### src/rtl/scc_mem_dump_writer_pkg.sv
// scc_mem_dump_writer_pkg: shared states, widths and record type for the memory dump writer
package scc_mem_dump_writer_pkg;
  localparam int SCC_WORD_W = 32;
  localparam int SCC_MEM_BYTES = 1 << 16;
  localparam int REC_ADDR_W = 32;
  localparam int REC_VALUE_W = 32;
  typedef enum logic [2:0] {
    S_IDLE = 3'd0,
    S_RD   = 3'd1,
    S_WT   = 3'd2,
    S_EMIT = 3'd3,
    S_DONE = 3'd4
  } state_t;
  typedef struct packed {
    logic [REC_ADDR_W-1:0]  addr;
    logic [REC_VALUE_W-1:0] value;
    logic                   last;
  } rec_t;
endpackage

### src/rtl/scc_mem_dump_writer_out_reg.sv
// scc_mem_dump_writer_out_reg: one-entry record register that holds its contents until taken
module scc_mem_dump_writer_out_reg
  import scc_mem_dump_writer_pkg::*;
(
  input  logic clk,
  input  logic rst,
  input  logic ld,
  input  logic rdy,
  input  rec_t d,
  output logic v,
  output rec_t q
);
  // a load wins over a take so a record can be replaced in the cycle it is accepted
  always_ff @(posedge clk)
    if (rst) begin
      v <= 1'b0;
      q <= '0;
    end else if (ld) begin
      v <= 1'b1;
      q <= d;
    end else if (v && rdy) v <= 1'b0;
endmodule

### src/rtl/scc_mem_dump_writer.sv
// scc_mem_dump_writer: on SCC halt, streams data memory as (addr,value) records; SCC_DUMP_SKIP_ZERO_EN drops zero words
module scc_mem_dump_writer
  import scc_mem_dump_writer_pkg::*;
#(
  parameter int                ADDR_W     = 16,
  parameter logic [ADDR_W-1:0] START_ADDR = 16'h0000,
  parameter logic [ADDR_W-1:0] END_ADDR   = 16'hFFFC
) (
  input  logic                   clk,
  input  logic                   rst,
  input  logic                   halt_f,
  output logic                   mem_rd_en,
  output logic [ADDR_W-1:0]      mem_rd_addr,
  input  logic [SCC_WORD_W-1:0]  mem_rd_data,
  output logic                   rec_valid,
  input  logic                   rec_ready,
  output logic [REC_ADDR_W-1:0]  rec_addr,
  output logic [REC_VALUE_W-1:0] rec_value,
  output logic                   rec_last,
  output logic                   busy,
  output logic                   done,
  output logic [ADDR_W-1:0]      rec_count
);
  state_t state, nxt;
  logic [ADDR_W:0] cnt;
  logic halt_q, halt_edge, hs, at_end, cnt_inc, out_ld;
  logic [REC_ADDR_W-1:0] cur_addr;
  rec_t out_in, out_q;
`ifdef SCC_DUMP_SKIP_ZERO_EN
  logic pend_ld, pend_take, pend_v, nz;
  rec_t pend_q;
  assign nz = mem_rd_data != '0;
  scc_mem_dump_writer_out_reg u_pend (
    .clk (clk),
    .rst (rst),
    .ld  (pend_ld),
    .rdy (pend_take),
    .d   ('{addr: cur_addr, value: mem_rd_data, last: 1'b0}),
    .v   (pend_v),
    .q   (pend_q)
  );
`endif
  assign halt_edge = halt_f && !halt_q;
  assign hs = rec_valid && rec_ready;
  assign at_end = cnt == {1'b0, END_ADDR};
  assign cur_addr = REC_ADDR_W'(cnt[ADDR_W-1:0]);
  assign mem_rd_en = state == S_RD;
  assign mem_rd_addr = mem_rd_en ? cnt[ADDR_W-1:0] : '0;
  assign busy = state inside {S_RD, S_WT, S_EMIT};
  assign done = state == S_DONE;
  assign rec_addr = out_q.addr;
  assign rec_value = out_q.value;
  assign rec_last = rec_valid && out_q.last;
  scc_mem_dump_writer_out_reg u_out (
    .clk (clk),
    .rst (rst),
    .ld  (out_ld),
    .rdy (rec_ready),
    .d   (out_in),
    .v   (rec_valid),
    .q   (out_q)
  );
  // state, extra-wide address counter, halt history and accepted-record count
  always_ff @(posedge clk)
    if (rst) begin
      state <= S_IDLE;
      cnt <= {1'b0, START_ADDR};
      halt_q <= halt_f;
      rec_count <= '0;
    end else begin
      state <= nxt;
      halt_q <= halt_f;
      if (cnt_inc) cnt <= cnt + (ADDR_W+1)'(4);
      if (hs) rec_count <= rec_count + ADDR_W'(1);
    end
  // next state, counter advance and record loads; a held zero-skip capture is flushed as last at the end
  always_comb begin
    nxt = state;
    cnt_inc = 1'b0;
    out_ld = 1'b0;
    out_in = '{addr: cur_addr, value: mem_rd_data, last: at_end};
`ifdef SCC_DUMP_SKIP_ZERO_EN
    pend_ld = 1'b0;
    pend_take = 1'b0;
`endif
    case (state)
      S_IDLE: nxt = halt_edge ? S_RD : S_IDLE;
      S_RD: nxt = S_WT;
      S_WT: begin
`ifdef SCC_DUMP_SKIP_ZERO_EN
        if (nz && pend_v) begin
          out_ld = 1'b1;
          out_in = '{addr: pend_q.addr, value: pend_q.value, last: 1'b0};
          pend_ld = 1'b1;
          nxt = S_EMIT;
        end else if (nz && at_end) begin
          out_ld = 1'b1;
          nxt = S_EMIT;
        end else if (nz) begin
          pend_ld = 1'b1;
          cnt_inc = 1'b1;
          nxt = S_RD;
        end else if (at_end && pend_v) begin
          out_ld = 1'b1;
          out_in = '{addr: pend_q.addr, value: pend_q.value, last: 1'b1};
          pend_take = 1'b1;
          nxt = S_EMIT;
        end else if (at_end) nxt = S_DONE;
        else begin
          cnt_inc = 1'b1;
          nxt = S_RD;
        end
`else
        out_ld = 1'b1;
        nxt = S_EMIT;
`endif
      end
      S_EMIT: if (hs) begin
`ifdef SCC_DUMP_SKIP_ZERO_EN
        if (rec_last) nxt = S_DONE;
        else if (at_end) begin
          out_ld = 1'b1;
          out_in = '{addr: pend_q.addr, value: pend_q.value, last: 1'b1};
          pend_take = 1'b1;
        end else begin
          cnt_inc = 1'b1;
          nxt = S_RD;
        end
`else
        nxt = at_end ? S_DONE : S_RD;
        cnt_inc = !at_end;
`endif
      end
      S_DONE: nxt = S_DONE;
      default: nxt = S_IDLE;
    endcase
  end
endmodule

### config.mk
export PLATFORM = ihp-sg13g2
export DESIGN_NAME = scc_mem_dump_writer
export DESIGN_NICKNAME = d
export VERILOG_FILES = /design/src/rtl/scc_mem_dump_writer_pkg.sv /design/src/rtl/scc_mem_dump_writer_out_reg.sv /design/src/rtl/scc_mem_dump_writer.sv
export SDC_FILE = /design/constraint.sdc
export NUM_CORES = 1
export LEC_CHECK = 0
export BUFFER_PORTS_ARGS = -buffer_cell sg13g2_buf_2
export CORE_AREA = 24 24 164 167
export DETAILED_ROUTE_END_ITERATION = 8
export DIE_AREA = 0 0 188 191
export HOLD_SLACK_MARGIN = 0.12
export PLACE_DENSITY = 0.67
export SYNTH_ARGS = -nofsm -noshare
export SYNTH_HDL_FRONTEND = slang
export SYNTH_SLANG_ARGS = --single-unit
### constraint.sdc
create_clock -name clk -period 1.2 [get_ports clk]
set_input_delay 0.24 -clock clk [delete_from_list [all_inputs] [get_ports clk]]
set_output_delay 0.24 -clock clk [all_outputs]
set_load 0.05 [all_outputs]
* Word-level counts from Yosys, hierarchy flattened
Cells that the tools add are included.
** Word-level totals
- Flip-flop bits (word level) :: 87
- Bits of input ports :: 36
- Logic and storage cells :: 34
- Output and inout bits :: 101
** Cells by class
- $add $sub $neg :: 2
- Equality and inequality tests :: 6
- Reductions and logical operators :: 8
- Multiplexer cells :: 10
** Operators by type and width (count)
- $add A17 B3 Y17 const B :: 1
- $eq A17 B16 Y1 const B :: 1
- $add A16 B1 Y16 const B :: 1
- $mux W16 :: 1
- $pmux W3 S5 :: 1
- $eq A3 B2 Y1 const B :: 2
- $mux W1 :: 6
- $mux W3 :: 2
- $eq A3 B1 Y1 const B :: 1
- $eq A3 B3 Y1 const B :: 1
- $logic_and A1 B1 Y1 :: 3
- $logic_not A3 Y1 :: 1
- $reduce_bool A3 Y1 :: 1
- $logic_not A1 Y1 :: 2
- $ne A2 B2 Y1 const B :: 1
- $reduce_bool A2 Y1 :: 1

* Longest topological paths before layout
Gate-level depths: netlist of the first run.
- Word-level depth :: 4
- Depth in mapped cells :: 6
- Mapped depth without buffers :: 4

* Hierarchy
A second synthesis of the first run with hierarchy kept.
** Second synthesis, totals
- Cell total of the unflattened synthesis :: 517
- Area, all modules :: 9215.3 um2
** By module, submodules not included
- scc_mem_dump_writer_out_reg :: instances 1, area each 5477.7 um2, seq. area each 3233.3 um2, cells each 287
- scc_mem_dump_writer :: instances 1, area each 3737.7 um2, seq. area each 1714.6 um2, cells each 230

* Worst setup path after synthesis of the first run
OpenSTA, ideal clock, no wires.
- Kind :: reg2reg
- Start :: register u_out.v
- End :: register cnt[14]
- Slack :: -200 ps
- Library setup time :: 122 ps
- Stages on the path, launching flop included :: 6
- Period minus slack after synthesis :: 1400 ps
- Arrival :: 1278 ps
- Data required time :: 1078 ps
- Path buffers :: 1
- Cells stage by stage :: dfrbpq_1 > nand2_1 > or4_1 > buf_2 > nor4_1 > mux2_1
** Between the ends
- Word-level cells in the longest chain between the ends :: 3
** RTL lines
- from (decl) :: RTL line scc_mem_dump_writer_out_reg.sv:10 : output logic v,
- from (signal assigned) :: RTL line scc_mem_dump_writer_out_reg.sv:16 : v <= 1'b0;
- from (signal assigned) :: RTL line scc_mem_dump_writer_out_reg.sv:19 : v <= 1'b1;
- from (signal assigned) :: RTL line scc_mem_dump_writer_out_reg.sv:21 : end else if (v && rdy) v <= 1'b0;
- $logic_and A1 B1 Y1 :: RTL line scc_mem_dump_writer.sv:44 : assign hs = rec_valid && rec_ready;
- $mux W1 :: RTL line scc_mem_dump_writer.sv:118 : S_EMIT: if (hs) begin
- $mux W1 :: RTL line scc_mem_dump_writer.sv:86 : case (state)
- to (signal assigned) :: RTL line scc_mem_dump_writer.sv:67 : cnt <= {1'b0, START_ADDR};
- to (signal assigned) :: RTL line scc_mem_dump_writer.sv:73 : if (cnt_inc) cnt <= cnt + (ADDR_W+1)'(4);
- to (decl) :: RTL line scc_mem_dump_writer.sv:25 : logic [ADDR_W:0] cnt;
No other way between the ends.
A chain may end at the register's enable or synchronous reset.

* Worst setup path in the final report of the first run
- Start :: register state[0]
- End :: output mem_rd_addr[14]
** Between the ends
- Word-level cells in the longest chain between the ends :: 2
** RTL lines
- from (decl) :: RTL line scc_mem_dump_writer.sv:24 : state_t state, nxt;
- from (signal assigned) :: RTL line scc_mem_dump_writer.sv:71 : state <= nxt;
- $eq A3 B1 Y1 :: RTL line scc_mem_dump_writer.sv:47 : assign mem_rd_en = state == S_RD;
- $mux W16 :: RTL line scc_mem_dump_writer.sv:48 : assign mem_rd_addr = mem_rd_en ? cnt[ADDR_W-1:0] : '0;
- to (decl) :: RTL line scc_mem_dump_writer.sv:13 : output logic [ADDR_W-1:0] mem_rd_addr,
No other way between the ends.

==> results of run 1 <==
==> timing repair <==
action                                 CTS  global route
endpoints found under the hold margin   31             1
setup buffers                           14            16
gates resized for setup                 31            52
pin swaps                                1            12
hold buffers                            31             1
setup endpoints to repair               17            72
==> metal layers <==
metal	vias up	part of all wire (%)	track usage (%)
Metal4	0	1.4	0
Metal5	-	0	0
Metal1	2109	-	-
Metal2	1701	54	16.7
Metal3	50	44	10.7
==> cell usage after synthesis <==
master | n | area, µm²
nand2_1 | 104 | 755
buf_1 | 91 | 660
dfrbpq_1 | 83 | 4070
a21oi_1 | 57 | 517
nor2_1 | 38 | 276
and2_1 | 18 | 163
mux2_1 | 14 | 254
inv_1 | 12 | 65.3
nor2b_1 | 11 | 99.8
nand4_1 | 10 | 109
nor4_1 | 10 | 109
nand3_1 | 9 | 81.6
nor3_1 | 7 | 63.5
xnor2_1 | 7 | 102
xor2_1 | 6 | 87.1
or3_1 | 4 | 50.8
and4_1 | 3 | 43.5
o21ai_1 | 3 | 27.2
or4_1 | 3 | 43.5
a221oi_1 | 2 | 29.0
buf_2 | 2 | 18.1
a21oi_2 | 1 | 14.5
buf_8 | 1 | 23.6
nand2b_1 | 1 | 9.07
nand3b_1 | 1 | 12.7
nor4_2 | 1 | 21.8
or2_1 | 1 | 9.07
tiehi | 1 | 7.26
tielo | 1 | 7.26
==> power by group through the flow <==
stage,Clock (mW),Sequential [mW],Combinational [mW]
after floorplan,0,3.91,0.389
after global placement,0,3.90,0.545
after detailed placement,0,3.91,0.554
after CTS,3.02,3.87,0.645
after global routing,3.15,3.88,0.737
final,2.97,3.87,0.680
==> sequential cells by signal, summed over array words and instances, names as in the netlist <==
| signal | cells |
|---|---|
| cnt | 15 |
| u_out.v | 1 |
| halt_q | 1 |
| rec_count | 16 |
| state | 3 |
| u_out.q | 47 |
==> worst paths after layout <==
kind,slack [ps],end,cells after the start,startpoint
worst max-delay path,-80,mem_rd_addr[14],6,state[0]
worst min-delay path,140,u_out.q[31],3,mem_rd_data[30]
worst max register to register,-60,cnt[10],7,state[0]
worst min register to register,300,u_out.q[23],2,u_out.q[23]
==> worst max-delay path, stage by stage (launching register included) <==
cell,delay (ps)
dfrbpq_2,190
inv_2,30
nor3_2,100
buf_2,120
buf_8,90
and2_1,110
buf_8,100
==> through the flow <==
| stage | std cells | hold WS (ps) |
|---|---|---|
| global placement | 693 | 283 |
| detailed placement | 694 | 289 |
| CTS | 771 | 122 |
| global route | 784 | 139 |
| floorplan | 603 | 272 |
| finish | 784 | 136 |
==> cells by family (layout without fill, tap and decap cells) <==
logic type | count (synthesis) | count (layout) | synth area share (%)
AO/OA/AOI/OAI | 63 | 63 | 7.61
multiplexers | 14 | 14 | 3.29
AND/OR/NAND/NOR | 221 | 221 | 23.9
flip-flops | 83 | 83 | 52.6
buffers and inverters | 106 | 287 | 9.93
XOR/XNOR | 13 | 13 | 2.44
other | 2 | 103 | 0.188
==> layout make-up <==
| class | count | area share, % |
|---|---|---|
| Clock buffer | 19 | 6.68 |
| Clock inverter | 13 | 0.619 |
| Inverter | 12 | 0.587 |
| Multi-Input combinational cell | 311 | 26.6 |
| Sequential cell | 83 | 35.7 |
| Tie cell | 103 | 6.54 |
| Timing Repair Buffer | 243 | 23.3 |
==> reports/results.txt, run 1 <==
Initial DRC count - 190
Vias/cell - 4.92
Pint - 6.14 mW
Sequential share of power - 51.5%
Area grow syn2layout - 48.0%
WP data required - 960 ps
#FFs+latches synth - 83
Final setup TNS - -1190 ps
Worst clock skew - 18.3 ps
Port-buffer cells - 116
CTS buffer count - 17
Seq/Total Area, Yosys - 52.6%
Setup CP Type - register to primary output
Net Sw Frac - 18.4%
Chip width - 188 µm
Post-layout min period - 1280 ps
Commonest non-fill, non-tap cell in the layout - buf_2
CTS clk-pin slew, worst paths - 30 ps
Final wirelength - 18.0 mm
Share of post-route cells with drive strength above 1 - 25.0%
Tapcell count - 0
Final setup viols - 25
Max Buffers Root-to-Sink - 2
Vias in the first global route - 4007
Failing checks - fanout limit, setup timing
Initial antenna violation count - 0
N_diodes - 0
Switching power - 1.38 mW
Wl on Metal2 - 9.77 mm
Max-fanout violation count - 1
Mapped Cells - 502
IO Pins - 137
Vias - 3860
Reg area - 4080 µm²
Number of synthesis warnings - 1
TritonCTS Sinks - 83
Yosys cell types - 29
Status - finished with violations
GRT Util Overall - 6.66%
Critical Path AT - 1040 ps
Placed Instance Area - 9390 µm²
Root Driver - buf_8
Drt pass-1 iters - 4
VDD IR-drop max - 0.0274 V
Routed Antenna Nets - 0
Die Ht - 191 µm
Nets - 807
DR WL Metal3 - 7.96 mm
CTS tree - done
Final Hold Fails - 0
Lkg Pwr - 593 nW
PwrDens - 658 nW/µm²
Hpwl dp - 13.4 mm
Clk pwr share - 39.5%
H-tree Lvls - 4
DRC viols - 0
RSZ-0062 raised after global routing - yes
Relative slew slack - 91.2%
Final instance area - 11400 µm²
Placement Setup Slack - -3.50 ps
Filler cell count - 1019
Mean Syn Cell Area - 15.4 µm²
Max_cap viols - 0
DR WL/cell - 22.9 µm
Clock Latency Late Sink - 300 ps
First-pass GRT wire length - 27.1 mm
Routed wl Metal4 - 247 µm
Most frequent cells in the layout - buf_2 (115), nand2_1 (102), tiehi (83), dfrbpq_1 (76), buf_1 (70)
Slew Limit Fails - 0
Min-delay worst type - input port to register
Initial Util - 39.5%
Comb power frac - 9.0%
Tcrit/Tclk final - 107%
Area occupied by multi-input gates - 3040 µm²
Crit Path Max Fanout - 8
Routability cong. - 0.546
Final Core Density - 58.5%
Largest net degree at the start of global routing - 17
Core box area - 19500 µm²
Crit start category - register
Total power - 7.53 mW
Type of element capturing the critical path - primary output
Actual slew at the worst max-slew pin - 221 ps
Max Fclk - 782 MHz
# rows - 37
Synth Cell Area - 7730 µm²
Die ar. - 35900 µm²
GR Overflow Total - 0
PnR worst setup slack - -78.5 ps
Power figures use the tool's default switching activity.
==> run 2, diff against run 1 <==
- ABC_AREA: unset -> 1
- HOLD_SLACK_MARGIN: 0.12 -> unset
- PLACE_DENSITY: 0.67 -> 0.66
==> reports/results.txt, run 2 <==
Vias in the first global route - 4056
Largest registers - u_out.q (47), rec_count (16), cnt (15)
CTS clk-pin slew, worst paths - 30 ps
N_diodes - 0
Area leader, netlist - dfrbpq_1
GRT Util Overall - 6.50%
Post-synthesis compound-gate area fraction - 12.5%
Placement Setup Slack - -161 ps
CP cell instances - nand3_1 -> nor3_2 -> nand4_1 -> nor3_2 -> nand4_1 -> buf_1 -> nand2_2 -> buf_2 -> nand2_2 -> a21oi_2
Mux contribution to synthesized area - 0%
PwrDens - 730 nW/µm²
PnR worst setup slack - -149 ps
Vias - 3731
Clock Latency Late Sink - 300 ps
Tcrit/Tclk final - 112%
Crit start category - register
Initial antenna violation count - 0
RSZ-0062 raised after global routing - yes
Synth Cell Area - 7660 µm²
Filler cell count - 1122
Yosys cell types - 27
Max reg flops - 47
GR Overflow Total - 0
Max_cap viols - 0
VDD IR-drop max - 0.0156 V
Largest net degree at the start of global routing - 17
Max Fclk - 741 MHz
Seq/Total Area, Yosys - 53.1%
Max-fanout violation count - 1
Final setup viols - 25
Crit Path Max Fanout - 3
First-pass GRT wire length - 26.6 mm
Most common cell in the netlist - buf_1
DR WL/cell - 21.7 µm
Failing checks - fanout limit, setup timing
# rows - 37
Core box area - 19500 µm²
Sequential share of power - 50.6%
Worst clock skew - 10.0 ps
TritonCTS Sinks - 83
Setup CP Type - register to register
Critical Path Max Stage Delay - 180 ps
Flop2flop setup slack - -150 ps
Slew Limit Fails - 0
Routability cong. - 0.552
IO Pins - 137
Actual slew at the worst max-slew pin - 203 ps
Post-synth top cells - buf_1 (85), dfrbpq_1 (83), inv_1 (79)
Hpwl dp - 13.7 mm
Mean Syn Cell Area - 14.7 µm²
Reg with most FFs - u_out.q
WP data required - 1370 ps
Critical Path AT - 1520 ps
Type of element capturing the critical path - register
Final Hold Fails - 0
H-tree Lvls - 4
Nets - 811
Simple-gate share of the synthesized area - 18.0%
Synth Flop Type - dfrbpq_1
Routed Antenna Nets - 0
Share of post-route cells with drive strength above 1 - 34.0%
Chip width - 188 µm
Post-synth top area share - 53.1%
Mapped Cells - 522
XOR/XNOR Fraction of Synth Area - 1.33%
Vias/cell - 4.73
Port-buffer cells - 116
Clk pwr share - 36.6%
Tapcell count - 0
CTS tree - done
Crit path max-delay cell type - dfrbpq_2
Net Sw Frac - 21.1%
Area grow syn2layout - 44.8%
Final wirelength - 17.1 mm
Largest family of logic cells by synthesized area - simple AND/OR/NAND/NOR gates
Final setup TNS - -2010 ps
CTS Hold Buffers Added - 0
Min-delay worst type - input port to register
Die ar. - 35900 µm²
Comb power frac - 12.8%
Die Ht - 191 µm
Critical path buffer and inverter count - 2
Post-layout min period - 1350 ps
Relative slew slack - 91.9%
DRC viols - 0
CP delay by family, top - simple AND/OR/NAND/NOR gates
Initial DRC count - 189
Switching power - 1.71 mW
Pint - 6.39 mW
CTS buffer count - 17
Number of synthesis warnings - 1
Commonest non-fill, non-tap cell in the layout - buf_2
Initial Util - 39.2%
Drt pass-1 iters - 4
Largest cells by area after synthesis - dfrbpq_1 (53%), buf_1 (8.1%), a21oi_1 (6.4%)
Lkg Pwr - 595 nW
Root Driver - buf_8
#FFs+latches synth - 83
Most frequent cells in the layout - buf_2 (115), inv_1 (84), tiehi (83), buf_1 (79), dfrbpq_1 (68)
Status - finished with violations
Max Buffers Root-to-Sink - 2
==> run 2: changes by cell type in the layout (fill, tap and decap cells not counted), moves of 12 or more <==
cell,change
nor2_1,-12
inv_1,+60
and2_1,-14
nand2_2,+16
o21ai_1,+47
mux2_1,-14
nor2_2,+43
dlygate4sd3_1,-32
nand2_1,-86
==> run 2: cells by family (layout without fill, tap and decap cells) <==
logic type | after synthesis | after routing
DFF | 83 | 83
buffers and inverters | 169 | 334
and+or+nand+nor | 156 | 156
AOI/OAI and AO/OA | 105 | 105
xor gates and xnor gates | 7 | 7
other | 2 | 103
==> run 2: stage by stage <==
| step | cells | area, µm² | total power [mW] | utilization (%) | hold WS [ps] |
|---|---|---|---|---|---|
| after floorplan | 623 | 8490 | 4.84 | - | 263 |
| after global placement | 739 | 9630 | 5.08 | 49.3 | 274 |
| after detailed placement | 739 | 9630 | 5.10 | 49.3 | 281 |
| after CTS | 783 | 10900 | 8.14 | 55.7 | 34.8 |
| after global routing | 788 | 11100 | 8.38 | 56.8 | 29.8 |
| final | 788 | 11100 | 8.10 | 56.8 | 45.8 |
==> run 2: what timing repair did <==
| action | 4_1_cts | 5_1_grt |
|---|---|---|
| setup buffers | 12 | 6 |
| endpoints found under the hold margin | 0 | 0 |
| setup endpoints to repair | 36 | 48 |
| pin swaps | 14 | 21 |
| resized for setup | 58 | 33 |
==> run 2: final cells by class <==
class	instances	area (µm²)	area share [%]
inverter	80	466	4.20
tie	103	748	6.74
timing repair buffer	222	2300	20.7
clock inverter	13	70.8	0.638
clock buffer	19	764	6.89
sequential	83	4090	36.9
multi-input combinational	268	2650	23.9
==> run 2: worst paths after layout <==
| check | from | end | cells after the start |
|---|---|---|---|
| setup / recovery | cnt[4] | cnt[12] | 10 |
| hold reg to reg | cnt[16] | cnt[16] | 2 |
| hold / removal | halt_f | halt_q | 1 |
| setup reg to reg | cnt[4] | cnt[12] | 10 |
==> run 2: power by group through the flow <==
| stage | logic (mW) | clock network, mW | registers, mW |
|---|---|---|---|
| 2_1_floorplan | 0.730 | 0 | 4.11 |
| 3_3_place_gp | 0.957 | 0 | 4.12 |
| 3_5_place_dp | 0.974 | 0 | 4.13 |
| 4_1_cts | 1.01 | 3.03 | 4.10 |
| 5_1_grt | 1.12 | 3.14 | 4.11 |
| 6_report | 1.04 | 2.97 | 4.10 |
==> run 2: worst reg2reg max path: stages (launching register included) <==
cell and delay, ps:
dfrbpq_2 180, nand3_1 110, nor3_2 100, nand4_1 160, nor3_2 110, nand4_1 160
buf_1 110, nand2_2 70, buf_2 110, nand2_2 50, a21oi_2 60
==> run 2: routing by layer <==
metal / track usage (%) / up-vias / routed length, µm
Metal4: 0 / 0 / 169
Metal5: 0 / - / 0
Metal3: 9.78 / 35 / 7020
Metal2: 17.1 / 1626 / 9900
Metal1: - / 2070 / -
